[src/rtl/cpu_run_ctrl.sv]
// cpu_run_ctrl: run/stop sequencer for the KGPRISC core (launch reset, free-run/single-step, halt/budget/abort stop).
// Build macro KGPRISC_HALT_MASK_EN adds a halt_mask input that disables individual halt sources.
module cpu_run_ctrl #(
    parameter int NUM_HALT_SRC = 4,
    parameter int CNT_W        = 32
) (
    input  logic                    clkf,
    input  logic                    rst,
    input  logic                    start,
    input  logic                    step_mode,
    input  logic                    step,
    input  logic [NUM_HALT_SRC-1:0] halt_req,
`ifdef KGPRISC_HALT_MASK_EN
    input  logic [NUM_HALT_SRC-1:0] halt_mask,
`endif
    input  logic [CNT_W-1:0]        max_cycles,
    output logic                    cpu_en,
    output logic                    cpu_rst,
    output logic                    running,
    output logic                    stop,
    output logic [1:0]              halt_cause,
    output logic [NUM_HALT_SRC-1:0] halt_src,
    output logic [CNT_W-1:0]        cycle_cnt
);

    typedef enum logic [2:0] {
        ST_IDLE      = 3'd0,
        ST_LAUNCH    = 3'd1,
        ST_RUN       = 3'd2,
        ST_STEP_WAIT = 3'd3,
        ST_STOPPED   = 3'd4
    } state_t;

    localparam logic [1:0] CAUSE_NONE   = 2'd0;
    localparam logic [1:0] CAUSE_HALT   = 2'd1;
    localparam logic [1:0] CAUSE_BUDGET = 2'd2;
    localparam logic [1:0] CAUSE_ABORT  = 2'd3;

    // CNT_W must be at least 2 for these constants to be well formed.
    localparam logic [CNT_W-1:0]        CNT_ZERO = {CNT_W{1'b0}};
    localparam logic [CNT_W-1:0]        CNT_ONE  = {{(CNT_W-1){1'b0}}, 1'b1};
    localparam logic [NUM_HALT_SRC-1:0] SRC_ZERO = {NUM_HALT_SRC{1'b0}};

    function automatic logic [CNT_W-1:0] sat_inc(input logic [CNT_W-1:0] v);
        return (&v) ? v : (v + CNT_ONE);
    endfunction

    state_t                  state_r;
    state_t                  state_s;
    logic                    start_q_r;
    logic                    step_q_r;
    logic [CNT_W-1:0]        cnt_r;
    logic [CNT_W-1:0]        cnt_s;
    logic [1:0]              cause_r;
    logic [1:0]              cause_s;
    logic [NUM_HALT_SRC-1:0] src_r;
    logic [NUM_HALT_SRC-1:0] src_s;
    logic                    cpu_rst_r;
    logic                    running_r;
    logic                    stop_r;
    logic                    en_s;

    logic                    start_rise_s;
    logic                    start_fall_s;
    logic                    step_rise_s;
    logic [NUM_HALT_SRC-1:0] halt_eff_s;
    logic                    halt_any_s;
    logic                    budget_hit_s;

    // Edge detection on the start and step request levels.
    always_comb begin
        start_rise_s = start & ~start_q_r;
        start_fall_s = ~start & start_q_r;
        step_rise_s  = step & ~step_q_r;
    end

    // Qualify halt requests and compare the enabled-cycle count against the live budget.
    always_comb begin
`ifdef KGPRISC_HALT_MASK_EN
        halt_eff_s = halt_req & ~halt_mask;
`else
        halt_eff_s = halt_req;
`endif
        halt_any_s   = |halt_eff_s;
        budget_hit_s = (max_cycles != CNT_ZERO) && (cnt_r == (max_cycles - CNT_ONE));
    end

    // Next-state, enable and stop-bookkeeping logic.
    always_comb begin
        state_s = state_r;
        en_s    = 1'b0;
        cnt_s   = cnt_r;
        cause_s = cause_r;
        src_s   = src_r;
        case (state_r)
            ST_IDLE: begin
                if (start_rise_s) begin
                    state_s = ST_LAUNCH;
                end else begin
                    state_s = ST_IDLE;
                end
            end
            ST_LAUNCH: begin
                cnt_s   = CNT_ZERO;
                cause_s = CAUSE_NONE;
                src_s   = SRC_ZERO;
                if (step_mode) begin
                    state_s = ST_STEP_WAIT;
                end else begin
                    state_s = ST_RUN;
                end
            end
            ST_RUN, ST_STEP_WAIT: begin
                // Abort is honoured on any cycle; halt and budget only on enabled cycles.
                if (state_r == ST_RUN) begin
                    en_s = 1'b1;
                end else begin
                    en_s = step_rise_s;
                end
                if (en_s) begin
                    cnt_s = sat_inc(cnt_r);
                end else begin
                    cnt_s = cnt_r;
                end
                if (start_fall_s) begin
                    state_s = ST_STOPPED;
                    cause_s = CAUSE_ABORT;
                end else if (en_s && halt_any_s) begin
                    state_s = ST_STOPPED;
                    cause_s = CAUSE_HALT;
                    src_s   = halt_eff_s;
                end else if (en_s && budget_hit_s) begin
                    state_s = ST_STOPPED;
                    cause_s = CAUSE_BUDGET;
                end else if (step_mode) begin
                    state_s = ST_STEP_WAIT;
                end else begin
                    state_s = ST_RUN;
                end
            end
            ST_STOPPED: begin
                if (start_rise_s) begin
                    state_s = ST_LAUNCH;
                end else begin
                    state_s = ST_STOPPED;
                end
            end
            default: begin
                state_s = ST_IDLE;
            end
        endcase
    end

    // State, edge-history, bookkeeping and status output registers.
    always_ff @(posedge clkf) begin
        if (rst) begin
            state_r   <= ST_IDLE;
            start_q_r <= 1'b0;
            step_q_r  <= 1'b0;
            cnt_r     <= CNT_ZERO;
            cause_r   <= CAUSE_NONE;
            src_r     <= SRC_ZERO;
            cpu_rst_r <= 1'b0;
            running_r <= 1'b0;
            stop_r    <= 1'b0;
        end else begin
            state_r   <= state_s;
            start_q_r <= start;
            step_q_r  <= step;
            cnt_r     <= cnt_s;
            cause_r   <= cause_s;
            src_r     <= src_s;
            cpu_rst_r <= (state_s == ST_LAUNCH);
            running_r <= (state_s == ST_RUN) || (state_s == ST_STEP_WAIT);
            stop_r    <= (state_s == ST_STOPPED);
        end
    end

    assign cpu_en     = en_s;
    assign cpu_rst    = cpu_rst_r;
    assign running    = running_r;
    assign stop       = stop_r;
    assign halt_cause = cause_r;
    assign halt_src   = src_r;
    assign cycle_cnt  = cnt_r;

endmodule

[config.mk]
export PLATFORM = asap7
export DESIGN_NAME = cpu_run_ctrl
export DESIGN_NICKNAME = d
export VERILOG_FILES = /design/src/rtl/cpu_run_ctrl.sv
export SDC_FILE = /design/constraint.sdc
export NUM_CORES = 1
export LEC_CHECK = 0
export BUFFER_PORTS_ARGS = -buffer_cell BUFx3_ASAP7_75t_R
export CAP_MARGIN = 40
export CORE_UTILIZATION = 60
export CORNER = BC
export CTS_CLUSTER_SIZE = 20
export DETAILED_ROUTE_END_ITERATION = 8
export MAX_ROUTING_LAYER = M5
export PLACE_DENSITY = 0.86
export SYNTH_ARGS = -nofsm -noshare
export SYNTH_HDL_FRONTEND = slang
export SYNTH_SLANG_ARGS = --single-unit
[constraint.sdc]
# times in ps, capacitances in fF
create_clock -name clkf -period 450 [get_ports clkf]
set_clock_uncertainty 5 [all_clocks]
set_input_delay 22.5 -clock clkf [delete_from_list [all_inputs] [get_ports clkf]]
set_output_delay 22.5 -clock clkf [all_outputs]
set_load 10 [all_outputs]
# Yosys cells after proc, flatten, opt, wreduce, memory -nomap -nowiden
# Cells that the tools add are included.
# classes
n_addsub	2
eq_ne	14
muxes	20
bitwise_logic	6
n_reduce_logical	13
# op_table
operator	n
$mux W32	2
$pmux W32 S2	1
$add A32 B1 Y32 const B	1
$eq A32 B32 Y1	1
$reduce_and A32 Y1	1
$reduce_bool A32 Y1	1
$sub A32 B1 Y32 const B	1
$eq A3 B2 Y1 const B	4
$mux W3	4
$pmux W3 S4	1
$mux W4	2
$ne A2 B2 Y1 const B	4
$pmux W4 S2	1
$eq A3 B1 Y1 const B	2
$eq A3 B3 Y1 const B	2
$mux W2	3
$reduce_and A3 Y1	2
$mux W1	5
$ne A4 B4 Y1 const B	1
$pmux W2 S2	1
$reduce_or A4 Y1	1
$and A1 B1 Y1	3
$logic_and A1 B1 Y1	3
$logic_not A3 Y1	1
5 further kinds	7
# word_totals
ff_bits	46
inputBits	41
out_inout_bits	42
word_cells	64

# Logic depth before layout (Yosys ltp)
# Gate-level depths: netlist of run 1.
# logic_depth
word_depth	11
mapped_depth	10
ltp_nobuf	8

# Worst setup path before layout of run 1
# OpenSTA, ideal clock, no wires.
# synth_path
path_type	register to register
start	register, netlist name running
end	register cnt_r[18], in the netlist cycle_cnt[18]
setup_ps	15.0
t_arrival_ps	277.4
required_time_ps	430.0
slack_ps	152.6
path_stages_with_launch	11
path_buffers	2
period_less_slack_ps	297.4
path_cell_list	DFFHQNx1 BUFx3 INVx1 AO32x1 AND2x2 AO21x1 BUFx6f NAND2x2 OR5x1 XNOR2x2 AND2x2
# synth_rtl
element	line	rtl
end signal, assigned	170	cnt_r <= cnt_s;
end, declared	52	logic [CNT_W-1:0] cnt_r;

# Worst setup path in the final report of run 1
# layout_path
start	register cnt_r[16], in the netlist cycle_cnt[16]
end	register cnt_r[6], in the netlist cycle_cnt[6]
# layout_between
elab_chain_cells	3
# layout_lines
element	line	rtl
$reduce_and A32 Y1	45	return (&v) ? v : (v + CNT_ONE);
$ne A2 B2 Y1 (no source line)	n/a	
$reduce_and A3 Y1 (no source line)	n/a	
# No other way between the ends.
# A chain may end at the register's enable or synchronous reset.

==> impl_results.md, run 1 <==
- Clock Pin Slew Worst Setup and Hold Paths: 29 ps
- Min Clock Period, post-route: 315 ps
- DRT Pass-1 Iters: 4
- RD Place Congestion: 0.612
- Most frequent cells in the layout: BUFx3 (83), INVx1 (58), DFFHQNx1 (44)
- DR iter-0 viols: 60
- Starting density of the core: 0.615
- Skew-Pair Late Insertion Delay: 41 ps
- DP Worst Slack: 138 ps
- Critical Path Fanout Max: 8
- First-pass GRT wire length: 1720 um
- Most common cell after layout, fill and taps aside: BUFx3
- Min-Delay Path Depth: 3
- Static leakage: 39.4 nW
- Share of cells above drive strength 1: 0.422
- Slew @ Worst Pin: 107 ps
- CTS tree: built
- M2 usage: 0.223
- Worst setup margin: 135 ps
- Hold Crit Endpoint: start_q_r$_SDFF_PP0_
- Tot Pwr: 0.311 mW
- RSZ-0062 raised after global routing: no
- Num rows: 33
- GR Util M3: 0.219
- Worst vdd ir: 1.90 mV
- Ports: 83
- Largest net degree at the start of global routing: 21
- Gr ovfl total: 0
- Die H: 11.1 um
- DPL Wire Length: 848 um
- Seq/Total Area, Yosys: 0.258
- GRT busiest layer: M2
- Number of global-route vias before repair: 3831
- Pins Over Slew Limit: 0
- Critical path type: reg -> reg
- Worst r2r dst: cycle_cnt[6]$_SDFFE_PP0P_
- Worst slew margin: 0.665
- Setup total negative slack: 0 ps
- Hold path startpoint: start
- IO Port Bufs: 82
- FF+latch count, synth: 44
- Fin. Hold Viols: 0
- N_diodes: 0
- M4 usage: 0.0322
- Max clock buf depth: 2
- Maxcap violations: 0
- Final number of setup-violating endpoints: 0
- Avg Cell Area, Syn: 0.119 sq um
- Synth Instances: 417
- Root buf cell: BUFx2
- Synth warn: 1
- Fin nets: 543
- Layout area overhead: 18.4%
- Arr. time, crit path: 342 ps
- Period utilisation layout: 0.700
- Cell Pwr Density: 5280 mW/mm^2
- Width of the die: 11.1 um
- Cell area after synthesis: 49.7 sq um
- Status: finished, final reports clean
- Number of distinct library cells after synthesis: 41
- Synth Net Count: 458
- Critical Path Sink Type: register
- Worst setup SP type: register
- WL/cell: 1.84 um
- WL final: 1040 um
- R2r worst-path depth: 8
- Via count: 3953
- # DRC: 0
- R2r setup slk: 135 ps
- H-tree levels: 2
- Fmax: 3.17 GHz
- CTS Buf Count: 5
- ANT nets after route: 0
- R2R Path Start: cycle_cnt[16]$_SDFFE_PP0P_
- CORE AREA: 80.8 sq um
- WP data required: 477 ps
- Clk sinks: 44
- Tot GR Track Use: 0.136
- Post-CTS setup buffers: 0
- Die ar.: 123 sq um
- Post-DR vias/cell: 6.96
- Min-delay worst type: in -> reg
[synthesized netlist by cell type, drive strengths merged]
master	count	share of area
INV	58	0.051
DFFHQN	44	0.26
OR4	24	0.050
AND3	33	0.058
AO22	2	0.0053
NAND3	4	0.016
OA21	12	0.025
OA22	2	0.0059
BUF	15	0.027
AO31	1	0.0047
NOR3	2	0.0064
AO33	1	0.0029
AOI21	4	0.0094
OA211	9	0.021
AOI211	2	0.0070
AO21	12	0.021
OA31	1	0.0044
OAI22	1	0.0029
AND5	4	0.0094
NAND2	21	0.038
AND2	19	0.035
XNOR2	30	0.097
XOR2	16	0.052
OR3	29	0.051
OR2	15	0.026
AND4	4	0.0082
OR5	8	0.019
OA222	1	0.0035
AO32	6	0.014
OAI21	11	0.026
NOR2	26	0.046
[how the worst max path moves through the flow]
| stage | to | slack, ps | from | cells past startpoint |
|---|---|---|---|---|
| final | cycle_cnt[6]$_SDFFE_PP0P_ | 135 | cycle_cnt[16]$_SDFFE_PP0P_ | 8 |
| after global routing | cycle_cnt[6]$_SDFFE_PP0P_ | 126 | cycle_cnt[16]$_SDFFE_PP0P_ | 8 |
| after CTS | cycle_cnt[6]$_SDFFE_PP0P_ | 139 | cycle_cnt[16]$_SDFFE_PP0P_ | 8 |
| after detailed placement | cycle_cnt[6]$_SDFFE_PP0P_ | 138 | cycle_cnt[16]$_SDFFE_PP0P_ | 8 |
| after global placement | cycle_cnt[6]$_SDFFE_PP0P_ | 143 | cycle_cnt[16]$_SDFFE_PP0P_ | 8 |
| after floorplan | cycle_cnt[18]$_SDFFE_PP0P_ | 153 | running$_SDFF_PP0_ | 10 |
[flip-flops by register name (all words and copies together) (netlist names)]
signal	count
step_q_r	1
start_q_r	1
cpu_rst	1
halt_src	4
halt_cause	2
cycle_cnt	32
running	1
state_r	2
[layer usage]
layer  wire length [um]  vias to the layer above
M3                  521                      228
M6                    0                        0
M7                    0                        -
M2                  379                     2069
M5                   46                        0
M4                   97                       52
M1                    -                     1604
[metrics by stage]
step	util	area [sq um]	cells	hold slack, ps
3_5_place_dp	0.712	57.6	551	31.2
2_1_floorplan	-	49.7	417	20.0
5_1_grt	0.729	58.9	568	1.03
6_report	0.729	58.9	568	2.57
3_3_place_gp	0.712	57.6	551	31.0
4_1_cts	0.729	58.9	568	2.61
[area by class of cell]
| class | instances | area, sq um |
|---|---|---|
| Multi-Input combinational cell | 300 | 33.0 |
| Fill cell | 430 | 21.9 |
| Sequential cell | 44 | 12.8 |
| Timing Repair Buffer | 93 | 7.99 |
| Inverter | 58 | 2.54 |
| Tap cell | 66 | 1.92 |
| Clock buffer | 7 | 0.598 |
[power breakdown]
group          internal (mW)  switching [mW]
clock network         0.0258          0.0470
registers              0.151         0.00358
logic                 0.0396          0.0444
total                  0.216          0.0950
[kinds of logic (layout without fill, tap and decap cells)]
family | after synthesis | count (layout) | synth area share
and+or+nand+nor | 189 | 189 | 0.362
buffers and inverters | 73 | 158 | 0.0783
xor gates and xnor gates | 46 | 46 | 0.149
AOI/OAI and AO/OA | 65 | 65 | 0.153
DFF | 44 | 44 | 0.258
[what timing repair did]
| item | CTS | global route |
|---|---|---|
| resized for setup | 0 | 0 |
| hold endpoints to repair | 10 | 0 |
| hold buffers | 10 | 0 |
[critical path, stage by stage (launching register included)]
cell and delay [ps]:
DFFHQNx1 59, OR5x1 40, OR4x1 39, OR4x1 33
AO21x1 36, NAND3x2 31, OR5x2 29, XNOR2x1 17
AND2x4 15
(Power assumes the default switching activity.)
==> inputs of run 2 (changes only) <==
Settings changed: CORE_UTILIZATION 60 to 51, PLACE_DENSITY 0.86 to 0.78.
Clock period 450 ps to 270 ps, I/O delays scaled along.
==> impl_results.md, run 2 (synthesis gave the netlist of run 1 again) <==
- Arr. time, crit path: 292 ps (-50 ps)
- Hold slack: 1.25 ps (-1.31 ps)
- Static leakage: 46.8 nW (+19%)
- Post-DR vias/cell: 6.75 (-3.0%)
- Gr ovfl total: 0 (unchanged)
- Clk sinks: 44 (unchanged)
- Ports: 83 (unchanged)
- CTS Buf Count: 5 (unchanged)
- Tot GR Track Use: 0.128 (-0.00829)
- Worst setup SP type: register
- H-tree levels: 2 (unchanged)
- Max clock buf depth: 2 (unchanged)
- Skew-Pair Late Insertion Delay: 43 ps (+2 ps)
- CTS tree: built
- Fin. Hold Viols: 0 (unchanged)
- DRT Pass-1 Iters: 3 (-1)
- Max reg flops: 32 (unchanged)
- CORE AREA: 95.5 sq um (+18%)
- Slew @ Worst Pin: 102 ps (-5.14 ps)
- DPL Wire Length: 924 um (+8.9%)
- Cell Pwr Density: 8380 mW/mm^2 (+59%)
- Most common cell after layout, fill and taps aside: BUFx3
- ANT nets after route: 0 (unchanged)
- Status: finished, final reports clean
- Via count: 4268 (+8.0%)
- Final number of setup-violating endpoints: 0 (unchanged)
- Number of global-route vias before repair: 4062 (+6.0%)
- Min Clock Period, post-route: 263 ps (-51.9 ps)
- WL/cell: 1.78 um (-2.9%)
- Layout area overhead: 28.9%
- RD Place Congestion: 0.606 (-0.95%)
- Clock Pin Slew Worst Setup and Hold Paths: 30 ps (about the same)
- Min-delay worst type: in -> reg
- Fmax: 3.80 GHz (+20%)
- # DRC: 0 (unchanged)
- Most frequent cells in the layout: BUFx3 (133), INVx1 (57), DFFHQNx1 (43)
- Pins Over Slew Limit: 0 (unchanged)
- Width of the die: 11.9 um (+6.9%)
- DR iter-0 viols: 75 (+25%)
- RSZ-0062 raised after global routing: no
- N_diodes: 0 (unchanged)
- Die H: 11.9 um (+6.9%)
- Num rows: 36 (+9.1%)
- Fin nets: 600 (+10%)
- Maxcap violations: 0 (unchanged)
- Worst slew margin: 0.681 (+0.0161)
- WL final: 1130 um (+8.0%)
- Critical Path Fanout Max: 5 (-3)
- Die ar.: 141 sq um (+14%)
- First-pass GRT wire length: 1800 um (+5.0%)
- Share of cells above drive strength 1: 0.488 (+0.0652)
- Period utilisation layout: 0.975 (+0.275)
- Root buf cell: BUFx2
- Starting density of the core: 0.521 (-0.0947)
- IO Port Bufs: 82 (unchanged)
- WP data required: 299 ps (-178 ps)
- Setup total negative slack: 0 ps (unchanged)
- Filler cell count: 535 (+24%)
- Largest net degree at the start of global routing: 20 (-4.8%)
- Critical Path Sink Type: register
- Critical path type: reg -> reg
- Worst vdd ir: 3.58 mV (+88%)
## run 2: cell count changes in the layout (fill, tap and decap cells not counted), sizes merged
cell and delta:
BUF +57, INV +1
## run 2: area by class of cell
type | count | area [sq um] | area share
timing repair buffer | 150 | 12.9 | 0.201
multi-input combinational | 300 | 33.1 | 0.516
clock inverter | 1 | 0.0729 | 0.00114
inverter | 58 | 2.55 | 0.0398
clock buffer | 7 | 0.598 | 0.00932
sequential | 44 | 12.8 | 0.200
tap | 72 | 2.10 | 0.0327
## run 2: timing repair
action / CTS / global route
hold buffers: 12 / 5
resized for setup: 1 / 0
pin swaps: 0 / 1
setup buffers: 0 / 0
endpoints found under the setup margin: 2 / 1
endpoints found under the hold margin: 10 / 6
## run 2: path summary, 6_finish.rpt
path,from,to,slack (ps),cells past startpoint
worst max-delay path,cycle_cnt[17]$_SDFFE_PP0P_,cycle_cnt[9]$_SDFFE_PP0P_,7,8
worst min-delay path,halt_req[3],halt_src[3]$_SDFFE_PP0P_,1,4
worst max register to register,cycle_cnt[17]$_SDFFE_PP0P_,cycle_cnt[9]$_SDFFE_PP0P_,7,8
worst min register to register,start_q_r$_SDFF_PP0_,cpu_rst$_SDFF_PP0_,44,1
## run 2: critical path, stage by stage (launching register included)
cell and delay, ps:
DFFHQNx2 46, OR5x1 36, OR4x1 31, OR4x1 28
AO21x2 30, NAND2x1 20, OR2x2 21, XNOR2x2 22
AND2x2 14
## run 2: per-stage QoR
stage / setup slack [ps] / cells / total power [mW] / util / instance area (sq um)
after floorplan: -6.02 / 417 / 0.368 / - / 49.8
after global placement: -1.25 / 607 / 0.410 / 0.651 / 62.2
after detailed placement: -3.52 / 607 / 0.411 / 0.651 / 62.2
after CTS: 8.61 / 627 / 0.535 / 0.668 / 63.8
after global routing: 1.18 / 632 / 0.550 / 0.671 / 64.1
final: 6.75 / 632 / 0.537 / 0.671 / 64.1
## run 2: report_power, final
part	internal, mW	total, mW	switching (mW)
logic	0.0737	0.152	0.0783
clock network	0.0451	0.129	0.0842
registers	0.251	0.256	0.00469
## run 2: metal layers
| metal | vias to the layer above | wire, um | track usage |
|---|---|---|---|
| M5 | 0 | 47 | 0.0268 |
| M7 | - | 0 | - |
| M2 | 2251 | 431 | 0.215 |
| M3 | 245 | 562 | 0.209 |
| M4 | 53 | 86 | 0.0236 |
| M1 | 1719 | - | - |
| M6 | 0 | 0 | - |
==> inputs of run 3 (changes only) <==
Settings changed: BUFFER_PORTS_ARGS -buffer_cell BUFx3_ASAP7_75t_R to unset, CORE_UTILIZATION 51 to 58, DONT_BUFFER_PORTS set to 1.
==> impl_results.md, run 3 (synthesis gave the netlist of run 1 again) <==
- Clock Pin Slew Worst Setup and Hold Paths: 31 ps (about the same)
- Setup total negative slack: 0 ps (unchanged)
- Tot GR Track Use: 0.141 (+0.0134)
- Maxcap violations: 0 (unchanged)
- M4 WL post-DR: 104 um (+21%)
- Critical Path Fanout Max: 4 (-1)
- CP max stage cell: DFFHQNx2
- Fin. Hold Viols: 0 (unchanged)
- Final core occ: 0.680 (+0.00834)
- Filler cell count: 460 (-14%)
- Share of cells above drive strength 1: 0.411 (-0.0768)
- Sw power: 0.152 mW (-9.2%)
- GRT busiest layer: M3
- Period utilisation layout: 0.984 (+0.00852)
- Post-DR vias/cell: 7.14 (+5.7%)
- Fmax: 3.77 GHz (-0.87%)
- Via count: 3963 (-7.1%)
- Critical Path Max Stage Delay: 47 ps (about the same)
- M2 Wirelength: 396 um (-8.1%)
- WL final: 1100 um (-2.7%)
- Layout area overhead: 15.8%
- Critical Path Sink Type: register
- # DRC: 0 (unchanged)
- Hold path startpoint: step
- Largest net degree at the start of global routing: 20 (unchanged)
- Number of global-route vias before repair: 3914 (-3.6%)
- RSZ-0062 raised after global routing: no
- Ports: 83 (unchanged)
- Die H: 11.3 um (-5.2%)
- Largest delay share family, worst path: simple AND/OR/NAND/NOR gates
- Clk sinks: 44 (unchanged)
- Hold slack: 1.72 ps (+0.467 ps)
- IO Port Bufs: 0 (-100%)
- Critical path type: reg -> reg
- Max reg flops: 32 (unchanged)
- First-pass GRT wire length: 1770 um (-1.6%)
- Worst r2r dst: cycle_cnt[27]$_SDFFE_PP0P_
- Final number of setup-violating endpoints: 0 (unchanged)
- Crit-path most repeated cell: OR3x1
- Min-Delay Path Depth: 4 (unchanged)
- Critical Path Stages: 9 (+1)
- RD Place Congestion: 0.610 (+0.58%)
- CP Cell Sequence: OR5x1 > OR4x1 > BUFx3 > OA211x2 > OAI21x1 > OR3x1 > OR3x1 > XNOR2x2 > AND2x2
- Skew-Pair Late Insertion Delay: 42 ps (about the same)
- Static leakage: 40.7 nW (-13%)
- Starting density of the core: 0.587 (+0.0661)
- Num rows: 34 (-5.6%)
- Hold Crit Endpoint: step_q_r$_SDFF_PP0_
- Gr ovfl total: 0 (unchanged)
- DPL Wire Length: 904 um (-2.2%)
- Switching share of power: 0.294 (-0.0175)
- Most frequent cells in the layout: INVx1 (57), BUFx3 (49), DFFHQNx1 (43)
- H-tree levels: 2 (unchanged)
- Cell Pwr Density: 8970 mW/mm^2 (+7.1%)
- M2 usage: 0.225 (+0.0102)
- WP buf/inv: 1 (+1)
- DRT Pass-1 Iters: 4 (+1)
- Width of the die: 11.3 um (-5.2%)
- Worst slew margin: 0.681 (about the same)
- Arr. time, crit path: 295 ps (+3 ps)
- Max clock buf depth: 2 (unchanged)
- CORE AREA: 84.8 sq um (-11%)
- Fin nets: 527 (-12%)
- CTS tree: built
- WL/cell: 1.98 um (+11%)
- DR iter-0 viols: 110 (+47%)
- Pins Over Slew Limit: 0 (unchanged)
- CTS Buf Count: 5 (unchanged)
- Root buf cell: BUFx2
- Clock power frac: 0.272 (+0.031)
- M4 usage: 0.0316 (+0.00809)
- Worst vdd ir: 3.40 mV (-5.0%)
- WL M3: 525 um (-6.6%)
- Int Power: 0.365 mW (-1.4%)
- ANT nets after route: 0 (unchanged)
- R2R Path Start: cycle_cnt[17]$_SDFFE_PP0P_
- GR Util M3: 0.229 (+0.0203)
- Min-delay worst type: in -> reg
- Most common cell after layout, fill and taps aside: INVx1
- R2r setup slk: 4 ps (-2 ps)
- Worst setup SP type: register
- Die ar.: 127 sq um (-10%)
- Min Clock Period, post-route: 266 ps (+2.30 ps)
- N_diodes: 0 (unchanged)
- Slew @ Worst Pin: 102 ps (-0.0951 ps)
- Post-CTS setup buffers: 0 (unchanged)
- Status: finished, final reports clean
- Sequential fraction of design power: 0.495 (+0.018)
- Logic pwr share: 0.233 (-0.050)
- R2r worst-path depth: 9 (+1)
- WP data required: 299 ps (about the same)
[run 3: worst max-delay path by stage]
| stage | startpoint | endpoint | slack (ps) |
|---|---|---|---|
| 2_1_floorplan | cycle_cnt[17]$_SDFFE_PP0P_ | cycle_cnt[6]$_SDFFE_PP0P_ | -6 |
| 3_3_place_gp | cycle_cnt[17]$_SDFFE_PP0P_ | cycle_cnt[18]$_SDFFE_PP0P_ | -5 |
| 3_5_place_dp | cycle_cnt[17]$_SDFFE_PP0P_ | cycle_cnt[18]$_SDFFE_PP0P_ | -8 |
| 4_1_cts | cycle_cnt[7]$_SDFFE_PP0P_ | cycle_cnt[18]$_SDFFE_PP0P_ | 7 |
| 5_1_grt | cycle_cnt[17]$_SDFFE_PP0P_ | cycle_cnt[27]$_SDFFE_PP0P_ | 0.2 |
| 6_report | cycle_cnt[17]$_SDFFE_PP0P_ | cycle_cnt[27]$_SDFFE_PP0P_ | 4 |
[run 3: power by group through the flow]
stage / combinational [mW] / clock (mW) / sequential [mW]
4_1_cts: 0.120 / 0.142 / 0.256
6_report: 0.121 / 0.141 / 0.256
3_5_place_dp: 0.111 / 0 / 0.266
2_1_floorplan: 0.104 / 0 / 0.264
3_3_place_gp: 0.110 / 0 / 0.266
5_1_grt: 0.124 / 0.148 / 0.256
[run 3: cell type report]
type	count	area (sq um)	share of cell area
clock buffers	7	0.671	0.0116
repair buffers	77	6.40	0.111
inverters	58	2.55	0.0443
well taps	68	1.98	0.0344
flip-flops and latches	44	12.8	0.223
clock inverters	1	0.0729	0.00127
multi-input cells	300	33.1	0.574
[run 3: through the flow]
stage               power (mW)  instance area (sq um)  cells  setup WS, ps
floorplan                0.368                   49.8    417         -6.02
CTS                      0.517                   57.6    555          6.54
global route             0.529                   57.6    555         0.239
detailed placement       0.377                   54.9    520         -8.12
global placement         0.376                   54.9    520         -4.71
finish                   0.517                   57.6    555          4.45
[run 3: metal layers]
metal,vias up,share of wire
M7,-,0
M4,67,0.095
M5,0,0.066
M2,2076,0.36
M1,1573,-
M3,247,0.48
M6,0,0
[run 3: timing repair]
action	in CTS	in global routing
hold buffers	27	0
hold endpoints to repair	13	0
setup endpoints to repair	9	2
pin swaps	0	1
resized for setup	1	0
cloned	0	0
[run 3: worst min-delay path: cells and delay by family]
| family | cells | cell delay [ps] |
|---|---|---|
| buffers and inverters | 3 | 35 |
| and+or+nand+nor | 1 | 13 |
